===== src/rtl/note_sequencer_if.sv =====
// note_sequencer_if: captured-note event handshake into the sequencer
// (valid/ready plus octave, note and length code).
interface note_sequencer_if #(
   parameter int unsigned OCT_W  = 3,
   parameter int unsigned NOTE_W = 3,
   parameter int unsigned LEN_W  = 3
);
   logic              in_valid;
   logic              in_ready;
   logic [OCT_W-1:0]  in_octave;
   logic [NOTE_W-1:0] in_note;
   logic [LEN_W-1:0]  in_length;

   modport master (output in_valid, in_octave, in_note, in_length, input in_ready);
   modport slave  (input in_valid, in_octave, in_note, in_length, output in_ready);
endinterface


===== src/rtl/note_sequencer.sv =====
// note_sequencer: FIFO-buffered note playback scheduler with pause and flush.
// Define NOTE_SEQ_REST_EN to treat note 0 as a silent rest.
module note_sequencer #(
   parameter  int unsigned DEPTH       = 8,
   parameter  int unsigned UNIT_CYCLES = 4,
   parameter  int unsigned GAP_CYCLES  = 2,
   parameter  int unsigned OCT_W       = 3,
   parameter  int unsigned NOTE_W      = 3,
   parameter  int unsigned LEN_W       = 3,
   localparam int unsigned CNT_W       = $clog2(DEPTH) + 1
) (
   input  logic              clk,
   input  logic              rst_n,
   note_sequencer_if.slave   in_if,
   input  logic              pause,
   input  logic              flush,
   output logic              tone_on,
   output logic [OCT_W-1:0]  tone_octave,
   output logic [NOTE_W-1:0] tone_note,
   output logic              busy,
   output logic              note_done,
   output logic [CNT_W-1:0]  count
);

   localparam int unsigned PTR_W = $clog2(DEPTH);
   localparam int unsigned DUR_W = LEN_W + $clog2(UNIT_CYCLES) + 1;
   localparam int unsigned GAP_W = $clog2(GAP_CYCLES + 1);
   localparam int unsigned TMR_W = (DUR_W > GAP_W) ? DUR_W : GAP_W;
   localparam int unsigned ENT_W = OCT_W + NOTE_W + LEN_W;

   typedef enum logic [1:0] {StIdle, StPlay, StGap} state_e;

   logic [ENT_W-1:0]  mem_q [DEPTH];
   logic [PTR_W-1:0]  wr_ptr_q, rd_ptr_q;
   logic [TMR_W-1:0]  timer_q;
   state_e            state_q;
   logic              rest_q;

   logic              push, pop, can_start, last_play, last_gap, head_rest;
   logic [OCT_W-1:0]  head_oct;
   logic [NOTE_W-1:0] head_note;
   logic [LEN_W-1:0]  head_len;
   logic [TMR_W-1:0]  head_dur;

   assign in_if.in_ready = (count != CNT_W'(DEPTH));
   assign push           = in_if.in_valid && in_if.in_ready && !flush;
   assign busy           = (state_q != StIdle);

   assign {head_oct, head_note, head_len} = mem_q[rd_ptr_q];
   assign head_dur = (TMR_W'(head_len) + TMR_W'(1)) * TMR_W'(UNIT_CYCLES);

`ifdef NOTE_SEQ_REST_EN
   assign head_rest = (head_note == '0);
`else
   assign head_rest = 1'b0;
`endif

   // Pops happen from IDLE, or on the final edge of GAP/PLAY so no idle cycle is lost.
   assign can_start = (count != '0) && !pause && !flush;
   assign last_play = (state_q == StPlay) && !pause && (timer_q == TMR_W'(1));
   assign last_gap  = (state_q == StGap) && !pause && (timer_q == TMR_W'(1));
   assign pop = can_start &&
                ((state_q == StIdle) || last_gap || (last_play && (GAP_CYCLES == 0)));

   always_ff @(posedge clk) begin
      if (push) begin
         mem_q[wr_ptr_q] <= {in_if.in_octave, in_if.in_note, in_if.in_length};
      end
   end

   always_ff @(posedge clk or negedge rst_n) begin
      if (!rst_n) begin
         wr_ptr_q    <= '0;
         rd_ptr_q    <= '0;
         count       <= '0;
         state_q     <= StIdle;
         timer_q     <= '0;
         rest_q      <= 1'b0;
         tone_on     <= 1'b0;
         tone_octave <= '0;
         tone_note   <= '0;
         note_done   <= 1'b0;
      end else if (flush) begin
         wr_ptr_q    <= '0;
         rd_ptr_q    <= '0;
         count       <= '0;
         state_q     <= StIdle;
         timer_q     <= '0;
         rest_q      <= 1'b0;
         tone_on     <= 1'b0;
         tone_octave <= '0;
         tone_note   <= '0;
         note_done   <= 1'b0;
      end else begin
         note_done <= last_play;
         count     <= count + CNT_W'(push) - CNT_W'(pop);
         if (push) wr_ptr_q <= wr_ptr_q + 1'b1;
         if (pop)  rd_ptr_q <= rd_ptr_q + 1'b1;

         if (pop) begin
            state_q     <= StPlay;
            timer_q     <= head_dur;
            tone_octave <= head_oct;
            tone_note   <= head_note;
            tone_on     <= !head_rest;
            rest_q      <= head_rest;
         end else begin
            unique case (state_q)
               StIdle: ;
               StPlay: begin
                  if (pause) begin
                     tone_on <= 1'b0;
                  end else if (timer_q == TMR_W'(1)) begin
                     tone_on <= 1'b0;
                     if (GAP_CYCLES > 0) begin
                        state_q <= StGap;
                        timer_q <= TMR_W'(GAP_CYCLES);
                     end else begin
                        state_q <= StIdle;
                        timer_q <= '0;
                     end
                  end else begin
                     timer_q <= timer_q - TMR_W'(1);
                     tone_on <= !rest_q;
                  end
               end
               StGap: begin
                  if (!pause) begin
                     if (timer_q == TMR_W'(1)) begin
                        state_q <= StIdle;
                        timer_q <= '0;
                     end else begin
                        timer_q <= timer_q - TMR_W'(1);
                     end
                  end
               end
               default: state_q <= StIdle;
            endcase
         end
      end
   end

endmodule

===== src/flat_wrapper.sv =====
// flat-port wrapper written by rule: the top's interface ports become plain ports
module note_sequencer_flat 
#(
   parameter  int unsigned DEPTH       = 8,
   parameter  int unsigned UNIT_CYCLES = 4,
   parameter  int unsigned GAP_CYCLES  = 2,
   parameter  int unsigned OCT_W       = 3,
   parameter  int unsigned NOTE_W      = 3,
   parameter  int unsigned LEN_W       = 3,
   localparam int unsigned CNT_W       = $clog2(DEPTH) + 1
)
  (clk, rst_n, pause, flush, tone_on, tone_octave, tone_note, busy, note_done, count, in_if_in_valid, in_if_in_octave, in_if_in_note, in_if_in_length, in_if_in_ready);
  note_sequencer_if #(.OCT_W(OCT_W), .NOTE_W(NOTE_W), .LEN_W(LEN_W)) in_if_i ();
  input  logic clk;
  input  logic rst_n;
  input  logic pause;
  input  logic flush;
  output logic tone_on;
  output logic [OCT_W-1:0] tone_octave;
  output logic [NOTE_W-1:0] tone_note;
  output logic busy;
  output logic note_done;
  output logic [CNT_W-1:0] count;
  input wire logic [$bits(in_if_i.in_valid)-1:0] in_if_in_valid;
  input wire logic [$bits(in_if_i.in_octave)-1:0] in_if_in_octave;
  input wire logic [$bits(in_if_i.in_note)-1:0] in_if_in_note;
  input wire logic [$bits(in_if_i.in_length)-1:0] in_if_in_length;
  output wire logic [$bits(in_if_i.in_ready)-1:0] in_if_in_ready;
  assign in_if_i.in_valid = in_if_in_valid;
  assign in_if_i.in_octave = in_if_in_octave;
  assign in_if_i.in_note = in_if_in_note;
  assign in_if_i.in_length = in_if_in_length;
  assign in_if_in_ready = in_if_i.in_ready;
  note_sequencer #(.DEPTH(DEPTH), .UNIT_CYCLES(UNIT_CYCLES), .GAP_CYCLES(GAP_CYCLES), .OCT_W(OCT_W), .NOTE_W(NOTE_W), .LEN_W(LEN_W)) u_core (.clk(clk), .rst_n(rst_n), .in_if(in_if_i), .pause(pause), .flush(flush), .tone_on(tone_on), .tone_octave(tone_octave), .tone_note(tone_note), .busy(busy), .note_done(note_done), .count(count));
endmodule

===== config.mk =====
export PLATFORM = asap7
export DESIGN_NAME = note_sequencer_flat
export DESIGN_NICKNAME = d
export VERILOG_FILES = /design/src/rtl/note_sequencer_if.sv /design/src/rtl/note_sequencer.sv /design/src/flat_wrapper.sv
export SDC_FILE = /design/constraint.sdc
export NUM_CORES = 1
export LEC_CHECK = 0
export ABC_AREA = 1
export BUFFER_PORTS_ARGS = -buffer_cell BUFx2_ASAP7_75t_R
export CAP_MARGIN = 10
export CORE_ASPECT_RATIO = 0.5
export CORE_MARGIN = 1.2
export CORE_UTILIZATION = 55
export CORNER = TC
export CTS_CLUSTER_SIZE = 24
export DETAILED_ROUTE_END_ITERATION = 7
export GPL_TIMING_DRIVEN = 1
export PLACE_DENSITY_LB_ADDON = 0.12
export SETUP_SLACK_MARGIN = 10.0
export SKIP_CTS_REPAIR_TIMING = 1
export SLEW_MARGIN = 5
export SYNTH_ARGS = -nofsm -noshare
export SYNTH_HDL_FRONTEND = slang
export SYNTH_SLANG_ARGS = --single-unit

===== constraint.sdc =====
# times in ps, capacitances in fF
create_clock -name clk -period 330 [get_ports clk]
set_input_delay 33 -clock clk [delete_from_list [all_inputs] [get_ports clk]]
set_output_delay 33 -clock clk [all_outputs]
set_load 5 [all_outputs]

# Yosys cells after proc, flatten, opt, wreduce, memory -nomap -nowiden
# Memory sizes are Yosys's and may differ from the RTL's.
# Index checks and enable logic that the tools add are counted.
# W data, S select, Z words.
[totals]
register_bits = 27
latchBits = 0
ramBits = 72
romBits = 0
memories = 1
[memory_table]
columns = ["memory", "depth", "word_bits", "read_ports", "rd_ports_with_merged_regs", "wr", "line", "text"]
rows = [
  ["u_core.mem_q", 8, 9, 1, 0, 1, "note_sequencer.sv:33", "logic [ENT_W-1:0] mem_q [DEPTH];"],
]
[classes]
add_sub_neg = 6
multipliers = 0
div_mod_pow = 0
magnitude_cmp = 0
eq_ne = 9
n_shift = 0
muxes = 33
bitwise = 0
n_reduce_logical = 22
[ops]
columns = ["cell", "n"]
rows = [
  ["$mux W6", 6],
  ["$mux W3", 8],
  ["$mux W2", 6],
  ["$ne A4 B3 Y1 const B", 3],
  ["$pmux W6 S2", 1],
  ["$mux W1", 10],
  ["$logic_and A1 B1 Y1", 9],
  ["$reduce_bool A4 Y1", 2],
  ["$add A3 B1 Y3 const B", 2],
  ["$eq A6 B1 Y1 const B", 1],
  ["$pmux W2 S3", 1],
  ["$reduce_bool A2 Y1", 3],
  ["$sub A6 B1 Y6 const B", 1],
  ["$reduce_and A5 Y1", 1],
  ["$add A3 B1 Y4 const B", 1],
  ["$add A4 B1 Y4", 1],
  ["$mux W4", 1],
  ["$ne A4 B2 Y1 const B", 1],
  ["$ne A4 B4 Y1 const B", 1],
  ["$sub A4 B1 Y4", 1],
  ["$logic_not A1 Y1", 3],
  ["$ne A3 B2 Y1 const B", 1],
  ["$reduce_and A3 Y1", 1],
  ["$reduce_bool A3 Y1", 1],
  ["other kinds (4)", 4],
]

# Longest topological paths before layout
# Gate-level depths: netlist of the first run.
[depth]
ltp_word = 7
depth_mapped = 12

# Worst setup path before layout of the first run
# No wires, ideal clock.
[synth_timing]
kind = "reg-to-reg"
from = "register u_core.count[1]"
to = "register u_core.timer_q[2]"
setup_time_ps = 25.5
t_arrival_ps = 297.4
required_time_ps = 304.5
setup_slack_ps = 7.0
stages_incl_launch_ff = 10
synth_period_minus_slack_ps = 323.0
path_cell_list = "DFFASRHQNx1 > NAND2x1 > NOR2x1 > NOR2x2 > AOI21x1 > NAND2x2 > NOR2x2 > NOR2x2 > NOR2x1 > AOI21x1"
[synth_between]
elab_chain_len = 6
word_cells_on_any_way = 10
cone_classes = "eq/ne (2); mux (2); reduce/logical (6)"
[synth_lines]
columns = ["item", "line", "text"]
rows = [
  ["from (decl)", "note_sequencer.sv:22", "output logic [CNT_W-1:0] count"],
  ["from (signal assigned)", "note_sequencer.sv:96", "count <= count + CNT_W'(push) - CNT_W'(pop);"],
  ["$reduce_bool A4 Y1 *", "note_sequencer.sv:59", "assign can_start = (count != '0) && !pause && !flush;"],
  ["$logic_and A1 B1 Y1 * (2 in a row)", "note_sequencer.sv:59", ""],
  ["$logic_and A1 B1 Y1 *", "note_sequencer.sv:62", "assign pop = can_start &&"],
  ["$ne A4 B3 Y1 (no source line), or another cell as far along", "-", ""],
  ["$reduce_and A3 Y1 (no source line) / $mux W6 (equally long branches)", "-", ""],
  ["to (signal assigned)", "note_sequencer.sv:102", "timer_q <= head_dur;"],
  ["to (signal assigned)", "note_sequencer.sv:117", "timer_q <= TMR_W'(GAP_CYCLES);"],
  ["to (signal assigned)", "note_sequencer.sv:123", "timer_q <= timer_q - TMR_W'(1);"],
  ["to (decl)", "note_sequencer.sv:35", "logic [TMR_W-1:0] timer_q;"],
]
# Every way passes the cells marked *; elsewhere a longest branch is shown, timed or not.
# A chain may end at the register's enable or synchronous reset.

# Final worst setup path of the first run
[layout_timing]
from = "register u_core.count[0]"
to = "memory u_core.mem_q[4][8] in the netlist's numbering"
[layout_between]
elab_chain_len = 5
[layout_lines]
columns = ["item", "line", "text"]
rows = [
  ["$ne A4 B4 Y1", "note_sequencer.sv:45", "assign in_if.in_ready = (count != CNT_W'(DEPTH));"],
  ["$logic_and A1 B1 Y1 (2 in a row)", "note_sequencer.sv:46", "assign push = in_if.in_valid && in_if.in_ready && !flush;"],
  ["$mux W1", "note_sequencer.sv:66", "if (push) begin"],
  ["$mux W1 (not written as such)", "note_sequencer.sv:67", "mem_q[wr_ptr_q] <= {in_if.in_octave, in_if.in_note, in_if.in_length};"],
  ["to (decl)", "note_sequencer.sv:33", ""],
]
# Every way passes these cells.

==> flow_summary.rst, run 1 <==
.. list-table::
   :header-rows: 1

   * - Metric
     - Value
   * - Arrival time at the worst endpoint
     - 369 ps
   * - Sequential cell area fraction in the yosys report
     - 41.88%
   * - Req. time, crit path
     - 385 ps
   * - Post-route worst hold slack
     - 5.335 ps
   * - DR DRC count
     - 0
   * - Global routing usage summed across all routing layers
     - 8.539%
   * - Via count normalized by instance count
     - 7.074
   * - Initial DRT Pass Iterations
     - 3
   * - Sink count of the clock tree
     - 98
   * - H-tree level count
     - 3
   * - Critical path class
     - flip-flop to flip-flop
   * - Post-Syn Area per Cell
     - 0.1349 µm²
   * - Reported max-cap violation count
     - 0
   * - Number of nets still failing antenna checks after routing
     - 0
   * - Util after Layout
     - 63.79%
   * - Actual slew at the worst max-slew pin
     - 112.3 ps
   * - Cell Pwr Density
     - 18,320 mW/mm²
   * - Time the final worst path needs with I/O delays and setup
     - 314.1 ps
   * - Crit end category
     - flip-flop
   * - # setup viols final
     - 0
   * - Maximum vdd ir drop
     - 0.01093 V
   * - Maximum clock frequency
     - 3.183 GHz
   * - Max Transition Viols Final
     - 0
   * - Ratio of cells with drive above 1 in the final layout
     - 29.41%
   * - Slew margin rel.
     - 64.92%
   * - Syn. warnings
     - 1
   * - Synthesized instance count
     - 546
   * - FF+latch count, synth
     - 98
   * - Largest fanout on the critical path
     - 17
   * - Largest net degree at the start of global routing
     - 28
   * - Total Negative Setup Slacks
     - 0 ps
   * - Core ar.
     - 127.7 µm²
   * - Final layout net count
     - 639
   * - Die boundary height
     - 10.58 µm
   * - Area growth from synthesis to layout
     - 10.59%
   * - Initial Util
     - 57.68%
   * - Count of fill cells added during filler insertion
     - 747
   * - Crit start category
     - flip-flop
   * - Leakage power summed over all cells
     - 0.07021 µW
   * - WL per Instance
     - 1.972 µm
   * - Async SR Flop Fraction
     - 26.53%
   * - Predominant post-synthesis flop cell
     - DFFHQNx1_ASAP7_75t_R
   * - Total global routing overflow
     - 0
   * - Root buffer cell
     - BUFx4_ASAP7_75t_R
   * - Share of the cycle needed by the critical path after routing
     - 95.20%
   * - Hold Fails Final Rpt
     - 0
   * - Clock tree from TritonCTS
     - built
   * - Gp weighted congestion
     - 0.5615
   * - Leading cell type in the layout, fill and taps excluded
     - NOR2x1_ASAP7_75t_R
   * - Die span in x
     - 18.77 µm
   * - Via count of the first global-routing pass
     - 4,339
   * - Worst clock skew
     - 4.980 ps
   * - Skew-Pair Late Insertion Delay
     - 66 ps
   * - Post-Syn Area
     - 73.66 µm²
   * - Detailed router's first-iteration violation count
     - 93
   * - Number of buffers inserted by port buffering
     - 27
   * - Post-CTS clock slew at the launch and capture registers of the worst setup and hold paths
     - 31 ps
   * - HP Class
     - input pin to flip-flop
   * - Maximum buffer depth of the clock tree
     - 2
   * - Synth cell types
     - 34
   * - Top library cells by usage in the layout, fill and taps aside
     - NOR2x1_ASAP7_75t_R, DFFHQNx1_ASAP7_75t_R, AO21x1_ASAP7_75t_R, NAND2x1_ASAP7_75t_R, OA21x2_ASAP7_75t_R
   * - Row cnt
     - 29
   * - Outcome
     - complete, no violations
   * - Sum of routed wire length over all layers
     - 1355 µm
   * - Unrepaired setup endpoints after global routing
     - yes
   * - Number of antenna diodes
     - 0
   * - Wire length of the first global-routing pass
     - 2164 µm
   * - HPWL after detailed placement
     - 941.1 µm
   * - Io pins
     - 28
   * - Vias after detailed routing
     - 4,860
   * - TritonCTS buffer count
     - 9
   * - Floorplan die area
     - 198.6 µm²
[state kept, by name, summed over array words and instances (netlist names), 2 cells and up]
signal,cells
u_core.mem_q,72
u_core.timer_q,6
u_core.count,4
u_core.rd_ptr_q,3
u_core.tone_note,3
u_core.tone_octave,3
u_core.wr_ptr_q,3
u_core.state_q,2
[path summary, 6_finish.rpt]
kind                                          start               endpoint  slack [ps]  depth (start not counted)
worst max-delay path                u_core.count[0]     u_core.mem_q[4][8]          16                          9
worst min-delay path                          flush     u_core.rd_ptr_q[2]           5                          3
worst max register to register      u_core.count[0]     u_core.mem_q[4][8]          16                          9
worst min register to register  u_core.tone_note[2]    u_core.tone_note[2]          57                          1
max in group asynchronous                     rst_n  u_core.tone_octave[1]         255                          5
min in group asynchronous                     rst_n  u_core.tone_octave[0]          16                          5
[critical path, stage by stage, from the launching register on]
cell	delay, ps
DFFASRHQNx1_ASAP7_75t_R	76
NAND2x1_ASAP7_75t_R	30
OR2x2_ASAP7_75t_R	33
AND2x4_ASAP7_75t_R	23
NAND2x2_ASAP7_75t_R	13
NOR2x2_ASAP7_75t_R	33
NAND2x2_ASAP7_75t_R	19
BUFx6f_ASAP7_75t_R	28
NAND2x1_ASAP7_75t_R	15
OA21x2_ASAP7_75t_R	23
[cell type report]
| cell class | instances | area (µm²) | share of cell area (%) |
|---|---|---|---|
| Multi-Input combinational cell | 381 | 38.02 | 46.68 |
| Sequential cell | 98 | 30.85 | 37.87 |
| Timing Repair Buffer | 71 | 5.817 | 7.142 |
| Inverter | 37 | 1.735 | 2.130 |
| Tap cell | 58 | 1.691 | 2.076 |
| Clock buffer | 11 | 1.473 | 1.808 |
| Tie cell | 26 | 1.137 | 1.396 |
| Clock inverter | 5 | 0.7290 | 0.8949 |
[stage by stage]
stage          total power, µW  setup WS, ps  instance area (µm²)  cells
2_1_floorplan             1181         9.686                74.75    571
3_3_place_gp              1271         19.55                77.32    649
6_report                  1493         15.85                81.46    687
3_5_place_dp              1274         19.05                77.32    649
5_1_grt                   1548         7.622                81.46    687
4_1_cts                   1491         14.97                79.52    665
[synth_stat cells (2+ instances only)]
library cell,number,area share (%)
NOR2x1_ASAP7_75t_R,82,9.7
DFFHQNx1_ASAP7_75t_R,72,29
AO21x1_ASAP7_75t_R,67,8.0
NAND2x1_ASAP7_75t_R,62,7.4
OA21x2_ASAP7_75t_R,56,7.8
INVx1_ASAP7_75t_R,32,1.9
OAI21x1_ASAP7_75t_R,29,4.6
DFFASRHQNx1_ASAP7_75t_R,26,13
AOI21x1_ASAP7_75t_R,18,2.9
BUFx2_ASAP7_75t_R,11,1.1
AND3x1_ASAP7_75t_R,10,1.2
AND2x2_ASAP7_75t_R,8,0.95
NAND2x2_ASAP7_75t_R,8,1.6
BUFx3_ASAP7_75t_R,7,0.83
BUFx6f_ASAP7_75t_R,7,1.4
NOR2x2_ASAP7_75t_R,5,0.99
OR3x1_ASAP7_75t_R,5,0.59
XOR2x2_ASAP7_75t_R,5,1.1
AO32x1_ASAP7_75t_R,4,0.63
BUFx4f_ASAP7_75t_R,4,0.63
INVx2_ASAP7_75t_R,4,0.32
NAND3x1_ASAP7_75t_R,4,0.87
OA211x2_ASAP7_75t_R,3,0.48
OAI22x1_ASAP7_75t_R,3,0.59
OR2x2_ASAP7_75t_R,3,0.36
AOI211x1_ASAP7_75t_R,2,0.48
AOI22x1_ASAP7_75t_R,2,0.40
[per-layer routing]
metal / global-route usage [%] / routed length (µm)
M4: 2.007 / 123
M3: 14.50 / 577
M5: 1.744 / 24
M7: 0 / 0
M6: 0 / 0
M2: 23.50 / 630
[logic make-up (layout without fill, tap and decap cells)]
| group | after synthesis | count (layout) | share of synthesized area, % |
|---|---|---|---|
| AND/OR/NAND/NOR | 189 | 190 | 24.11 |
| buffers and inverters | 67 | 124 | 6.631 |
| AO/OA/AOI/OAI | 184 | 184 | 25.73 |
| other | 1 | 26 | 0.05938 |
| flip-flops | 98 | 98 | 41.88 |
| XOR/XNOR | 6 | 6 | 1.306 |
| adder cells (fa/ha/maj) | 1 | 1 | 0.2771 |
[power breakdown]
group | internal [µW] | switching, µW
Clock | 94.8 | 131
Sequential | 517 | 84.6
Combinational | 302 | 364
Total | 914 | 579
Power figures use the tool's default switching activity.
==> run 2, diff against run 1 <==
Settings changed: CORE_UTILIZATION 55 to 50.
==> run 2 against run 1 <==
  * Worst setup slack worse by 0.12 ps
  * Cell count is 0.58% higher
  * Combinational power is 0.9% higher
  * Register-to-register slack hardly changed
  * Clock power is 25% higher
  * Maximum frequency hardly changed
  * Cell area is 1.3% higher
  * Critical endpoint is now u_core.tone_octave[1]
==> flow_summary.rst, run 2 (synthesized netlist as in run 1, its figures left out) <==
.. list-table::
   :header-rows: 1

   * - Metric
     - Value
   * - Outcome
     - complete, no violations
   * - Wire length of the first global-routing pass
     - 2166 µm
   * - Flip-flop count of the largest register after layout
     - 72
   * - Largest registers
     - u_core.mem_q x72, u_core.timer_q x6, u_core.count x4
   * - Area of the multi-input gates
     - 38.08 µm²
   * - Crit end category
     - flip-flop
   * - Total Negative Setup Slacks
     - 0 ps
   * - Number of nets still failing antenna checks after routing
     - 0
   * - Worst slack at placement
     - 13.25 ps
   * - Crit path max-delay family
     - compound AO/OA/AOI/OAI gates
   * - Share of the cycle needed by the critical path after routing
     - 95.23%
   * - Die span in x
     - 19.56 µm
   * - Total global routing overflow
     - 0
   * - Hold Fails Final Rpt
     - 0
   * - Sum of routed wire length over all layers
     - 1383 µm
   * - Top library cells by usage in the layout, fill and taps aside
     - NOR2x1_ASAP7_75t_R, DFFHQNx1_ASAP7_75t_R, AO21x1_ASAP7_75t_R, NAND2x1_ASAP7_75t_R, OA21x2_ASAP7_75t_R
   * - Via count of the first global-routing pass
     - 4,281
   * - Skew-Pair Late Insertion Delay
     - 68 ps
   * - Number of antenna diodes
     - 0
   * - Maximum vdd ir drop
     - 0.003987 V
   * - Sequential cell area
     - 30.85 µm²
   * - Ratio of cells with drive above 1 in the final layout
     - 29.57%
   * - Overall power of the completed layout
     - 1558 µW
   * - Worst clock skew
     - 5.648 ps
   * - Critical path class
     - flip-flop to flip-flop
   * - Unrepaired setup endpoints after global routing
     - yes
   * - Io pins
     - 28
   * - Maximum clock frequency
     - 3.182 GHz
   * - Final setup slack of the worst path
     - 15.73 ps
   * - Cell Pwr Density
     - 18,890 mW/mm²
   * - Area growth from synthesis to layout
     - 11.98%
   * - Root buffer cell
     - BUFx4_ASAP7_75t_R
   * - Time the final worst path needs with I/O delays and setup
     - 314.3 ps
   * - WL per Instance
     - 2.001 µm
   * - Number of buffers inserted by port buffering
     - 27
   * - Max Transition Viols Final
     - 0
   * - Global routing usage summed across all routing layers
     - 7.865%
   * - Initial Util
     - 51.41%
   * - Arrival time at the worst endpoint
     - 363 ps
   * - Vias after detailed routing
     - 4,752
   * - Crit start category
     - flip-flop
   * - DR DRC count
     - 0
   * - Actual slew at the worst max-slew pin
     - 108.8 ps
   * - Summed area of non-filler cells in the final layout
     - 82.48 µm²
   * - HP Class
     - input pin to flip-flop
   * - Slew margin rel.
     - 66.01%
   * - Floorplan die area
     - 214.9 µm²
   * - Reported max-cap violation count
     - 0
   * - Die boundary height
     - 10.98 µm
   * - Clock tree from TritonCTS
     - built
   * - Post-CTS clock slew at the launch and capture registers of the worst setup and hold paths
     - 32 ps
   * - Critical Path Max Stage Delay
     - 72 ps
   * - Count of buffer and inverter cells on the critical path
     - 1
   * - # setup viols final
     - 0
   * - Chain of cells forming the critical path
     - INVx2 -> NAND2x1 -> OA21x2 -> OA21x2 -> NAND2x1 -> AO32x1
   * - Maximum buffer depth of the clock tree
     - 2
   * - TritonCTS buffer count
     - 9
   * - HPWL after detailed placement
     - 954.9 µm
   * - Core ar.
     - 143.3 µm²
   * - Leading cell type in the layout, fill and taps excluded
     - NOR2x1_ASAP7_75t_R
   * - Count of fill cells added during filler insertion
     - 822
   * - Row cnt
     - 31
   * - Req. time, crit path
     - 379 ps
   * - Sink count of the clock tree
     - 98
   * - Slowest library cell on the worst path
     - DFFASRHQNx1_ASAP7_75t_R
   * - Util after Layout
     - 57.57%
   * - Leakage power summed over all cells
     - 0.07207 µW
   * - Final layout net count
     - 639
   * - Total placed instance area
     - 77.32 µm²
   * - Largest fanout on the critical path
     - 22
   * - H-tree level count
     - 3
   * - Largest Register
     - u_core.mem_q
   * - Gp weighted congestion
     - 0.5538
   * - Via count normalized by instance count
     - 6.877
   * - Initial DRT Pass Iterations
     - 4
   * - Detailed router's first-iteration violation count
     - 76
   * - Largest net degree at the start of global routing
     - 27
[run 2: cell count changes in the layout (fill, tap and decap cells not counted)]
cell / change
BUFx24_ASAP7_75t_R: +2
BUFx6f_ASAP7_75t_R: +2
INVx5_ASAP7_75t_R: +2
INVx6_ASAP7_75t_R: -2
BUFx2_ASAP7_75t_R: -1
BUFx3_ASAP7_75t_R: -1
INVx2_ASAP7_75t_R: -1
INVx3_ASAP7_75t_R: -1
NAND2x1_ASAP7_75t_R: -1
NAND2x2_ASAP7_75t_R: +1
[run 2: area by class of cell]
type,instances,area share (%)
tie cells,26,1.379
flip-flops and latches,98,37.40
clock buffers,13,2.846
repair buffers,71,7.212
multi-input cells,381,46.17
clock inverters,3,0.6717
well taps,62,2.192
inverters,37,2.121
[run 2: path summary, 6_finish.rpt]
check / slack, ps / to / cells after the start / from
max: 16 / u_core.tone_octave[1] / 6 / u_core.rd_ptr_q[1]
min reg2reg: 58 / u_core.tone_octave[2] / 1 / u_core.tone_octave[2]
max reg2reg: 16 / u_core.tone_octave[1] / 6 / u_core.rd_ptr_q[1]
min: 6 / u_core.note_done / 4 / pause
max in group asynchronous: 243 / u_core.wr_ptr_q[0] / 5 / rst_n
min in group asynchronous: 11 / u_core.timer_q[3] / 4 / rst_n
[run 2: per-layer routing]
metal | global-route usage [%] | vias up | wire (µm)
M5 | 1.498 | 0 | 23
M7 | 0 | - | 0
M3 | 14.14 | 171 | 616
M4 | 1.992 | 25 | 89
M2 | 20.82 | 2632 | 653
M1 | - | 1924 | -
M6 | 0 | 0 | 0
[run 2: tightest hold or removal path: stages]
cell                delay, ps
BUFx2_ASAP7_75t_R          13
BUFx2_ASAP7_75t_R          18
NOR2x2_ASAP7_75t_R         11
AND3x1_ASAP7_75t_R         17
[run 2: through the flow]
step                      std cells  hold slack (ps)
final                           691            5.683
after detailed placement        651            56.44
after global routing            691            4.139
after global placement          651            56.35
after CTS                       667           -21.17
after floorplan                 571            11.84
[run 2: where the power goes]
group	internal [µW]	switching, µW
registers	517	87.4
clock network	152	131
logic	307	364
==> run 3, diff against run 2 <==
Settings changed: ABC_AREA 1 to unset, CTS_BUF_LIST set to BUFx4_ASAP7_75t_R BUFx8_ASAP7_75t_R BUFx16f_ASAP7_75t_R.
==> run 3 against run 2 <==
  * The flow now finishes with violations (setup timing)
  * Maximum frequency shrank 6.6%
  * First-iteration DRC count grew 86%
  * Sequential share of layout area grew 1.4 points
  * Non-clock buffer count grew 7
  * Synthesized cell count grew 2.2%
  * Flip-flop and latch count is the same
  * Combinational power shrank 21%
  * Routed wire length shrank 3.8%
  * Worst setup slack lost 22 ps
  * Via count grew 1.2%
  * Global-route usage shrank 0.25 points
  * Die area shrank 1.7%
  * Critical endpoint is now u_core.count[2]
==> flow_summary.rst, run 3 <==
.. list-table::
   :header-rows: 1

   * - Metric
     - Value
   * - Vias after detailed routing
     - 4,811
   * - Leading post-synthesis cells by instance count
     - AO21x1_ASAP7_75t_R, NOR2x1_ASAP7_75t_R, DFFHQNx1_ASAP7_75t_R, INVx1_ASAP7_75t_R, NAND2x1_ASAP7_75t_R
   * - Unrepaired setup endpoints after global routing
     - yes
   * - Total Negative Setup Slacks
     - -6.304 ps
   * - Worst setup slack for register-to-register paths
     - -6 ps
   * - Floorplan die area
     - 211.3 µm²
   * - Leading cell type in the layout, fill and taps excluded
     - AO21x1_ASAP7_75t_R
   * - Top library cells by usage in the layout, fill and taps aside
     - AO21x1_ASAP7_75t_R, NOR2x1_ASAP7_75t_R, DFFHQNx1_ASAP7_75t_R, INVx1_ASAP7_75t_R, BUFx2_ASAP7_75t_R
   * - Leakage power summed over all cells
     - 0.06626 µW
   * - Wire length of the first global-routing pass
     - 2069 µm
   * - Post-Syn Area
     - 72.17 µm²
   * - Die boundary height
     - 10.90 µm
   * - Initial DRT Pass Iterations
     - 2
   * - H-tree level count
     - 3
   * - Post-Syn Area per Cell
     - 0.1293 µm²
   * - Cell Pwr Density
     - 15,820 mW/mm²
   * - Die span in x
     - 19.39 µm
   * - Row cnt
     - 30
   * - Worst slack at placement
     - -9.010 ps
   * - Ratio of cells with drive above 1 in the final layout
     - 27.19%
   * - Detailed router's first-iteration violation count
     - 141
   * - Sequential cell area fraction in the yosys report
     - 42.75%
   * - M2 track demand over resource
     - 20.66%
   * - Root buffer cell
     - BUFx4_ASAP7_75t_R
   * - Crit start category
     - flip-flop
   * - Req. time, crit path
     - 384 ps
   * - Chain of cells forming the critical path
     - AND4x1 -> OR4x1 -> AOI21x1 -> XNOR2x2 -> AND2x4 -> FAx1 -> XNOR2x2 -> XNOR2x2 -> AND2x2
   * - WL per Instance
     - 1.900 µm
   * - Crit path max-delay family
     - XOR/XNOR gates
   * - Gp weighted congestion
     - 0.5398
   * - Worst R2R Start
     - u_core.count[1]
   * - FF+latch count, synth
     - 98
   * - Flip-flop count of the largest register after layout
     - 72
   * - Core ar.
     - 136.9 µm²
   * - Via count normalized by instance count
     - 6.873
   * - Share of the cycle needed by the critical path after routing
     - 101.9%
   * - DR DRC count
     - 0
   * - Outcome
     - finished with violations
   * - Io pins
     - 28
   * - Async SR Flop Fraction
     - 26.53%
   * - Sink count of the clock tree
     - 98
   * - Number of nets still failing antenna checks after routing
     - 0
   * - Count of buffer and inverter cells on the critical path
     - 0
   * - Cell seen most often among critical-path stages
     - XNOR2x2_ASAP7_75t_R
   * - Slowest library cell on the worst path
     - DFFASRHQNx1_ASAP7_75t_R
   * - Share of the synthesized area in the top cell type
     - 29.09%
   * - Clock tree from TritonCTS
     - built
   * - Arrival time at the worst endpoint
     - 391 ps
   * - Crit end category
     - flip-flop
   * - Max Transition Viols Final
     - 0
   * - Hold Fails Final Rpt
     - 0
   * - Length of routed M3 wiring
     - 568 µm
   * - Biggest area consumer among synthesized cells
     - DFFHQNx1_ASAP7_75t_R
   * - Wire length on M4
     - 114 µm
   * - Number of buffers inserted by port buffering
     - 27
   * - Post-CTS clock slew at the launch and capture registers of the worst setup and hold paths
     - 30 ps
   * - Largest registers
     - u_core.mem_q x72, u_core.timer_q x6, u_core.count x4
   * - Failing checks
     - setup timing
   * - Peak-usage layer in the global routing report
     - M2
   * - Syn. warnings
     - 1
   * - Final layout net count
     - 651
   * - Skew-Pair Late Insertion Delay
     - 67 ps
   * - Time the final worst path needs with I/O delays and setup
     - 336.3 ps
   * - HP Class
     - input pin to flip-flop
   * - DRT M2 WL
     - 633 µm
   * - Predominant post-synthesis flop cell
     - DFFHQNx1_ASAP7_75t_R
   * - First element of the critical path
     - u_core.count[1]
   * - Most repeated cell in the gate-level netlist after synthesis
     - AO21x1_ASAP7_75t_R
   * - Initial Util
     - 52.72%
   * - Reported max-cap violation count
     - 0
   * - Synth cell types
     - 36
   * - Final setup slack of the worst path
     - -6.304 ps
   * - Global routing usage summed across all routing layers
     - 7.612%
   * - Actual slew at the worst max-slew pin
     - 107.0 ps
   * - Worst clock skew
     - 5.045 ps
   * - Largest net degree at the start of global routing
     - 49
   * - Maximum clock frequency
     - 2.974 GHz
   * - M3 global-route usage
     - 13.04%
   * - M4 track utilization from global routing
     - 2.142%
   * - Maximum vdd ir drop
     - 0.003473 V
   * - Area growth from synthesis to layout
     - 10.20%
   * - Number of antenna diodes
     - 0
   * - Largest fanout on the critical path
     - 2
   * - Critical Path Max Stage Delay
     - 66 ps
   * - Total global routing overflow
     - 0
   * - Synth top area cells
     - DFFHQNx1_ASAP7_75t_R, DFFASRHQNx1_ASAP7_75t_R, AO21x1_ASAP7_75t_R
   * - Slew margin rel.
     - 66.58%
   * - # setup viols final
     - 1
   * - TritonCTS buffer count
     - 9
   * - Synthesized instance count
     - 558
   * - Maximum buffer depth of the clock tree
     - 2
   * - Largest Register
     - u_core.mem_q
   * - Critical path class
     - flip-flop to flip-flop
   * - Via count of the first global-routing pass
     - 4,042
   * - Sum of routed wire length over all layers
     - 1330 µm
   * - HPWL after detailed placement
     - 890.5 µm
   * - Worst Min Path Start
     - pause
==> run 3: layer usage <==
metal	part of all wire, %	vias up
M1	-	1960
M4	8.6	15
M2	48	2640
M5	1.1	0
M3	43	196
M7	0	-
M6	0	0
==> run 3: final timing paths <==
| path | end | cells past startpoint |
|---|---|---|
| worst max-delay path | u_core.count[2] | 9 |
| worst min-delay path | u_core.note_done | 4 |
| worst max register to register | u_core.count[2] | 9 |
| worst min register to register | u_core.mem_q[4][2] | 2 |
| max in group asynchronous | u_core.tone_note[2] | 6 |
| min in group asynchronous | u_core.rd_ptr_q[0] | 5 |
==> run 3: layout make-up <==
cell class,count,area (µm²)
repair buffers,78,6.517
multi-input cells,359,34.83
inverters,64,2.799
fillers,775,57.37
tie cells,26,1.137
clock inverters,6,0.7290
clock buffers,9,0.9185
well taps,60,1.750
flip-flops and latches,98,30.85
==> run 3: through the flow <==
step	hold slack, ps	instances	instance area [µm²]	utilization [%]	total power (µW)
2_1_floorplan	11.84	583	73.26	-	995.8
3_3_place_gp	55.15	668	76.37	55.78	1080
3_5_place_dp	55.68	668	76.37	55.78	1082
4_1_cts	-20.61	683	78.02	56.99	1255
5_1_grt	5.457	700	79.53	58.09	1301
6_report	6.985	700	79.53	58.09	1258
==> run 3: worst min-delay path, delay by kind of cell <==
family | cells | cell delay, ps
buffers and inverters | 2 | 33
and+or+nand+nor | 2 | 27
==> run 3: report_power, final <==
| part | switching, µW | internal, µW | leakage, µW |
|---|---|---|---|
| registers | 66.5 | 477 | 0.0199 |
| clock network | 123 | 59.0 | 0.00168 |
| logic | 245 | 287 | 0.0447 |
| total | 435 | 823 | 0.0663 |
==> run 3: kinds of logic after synthesis <==
| family | after synthesis | synth area share (%) |
|---|---|---|
| adders and majority gates | 1 | 0.2828 |
| buffers and inverters | 100 | 9.010 |
| xor gates and xnor gates | 10 | 2.222 |
| and+or+nand+nor | 200 | 25.21 |
| AOI/OAI and AO/OA | 148 | 20.46 |
| DFF | 98 | 42.75 |
| other | 1 | 0.06061 |
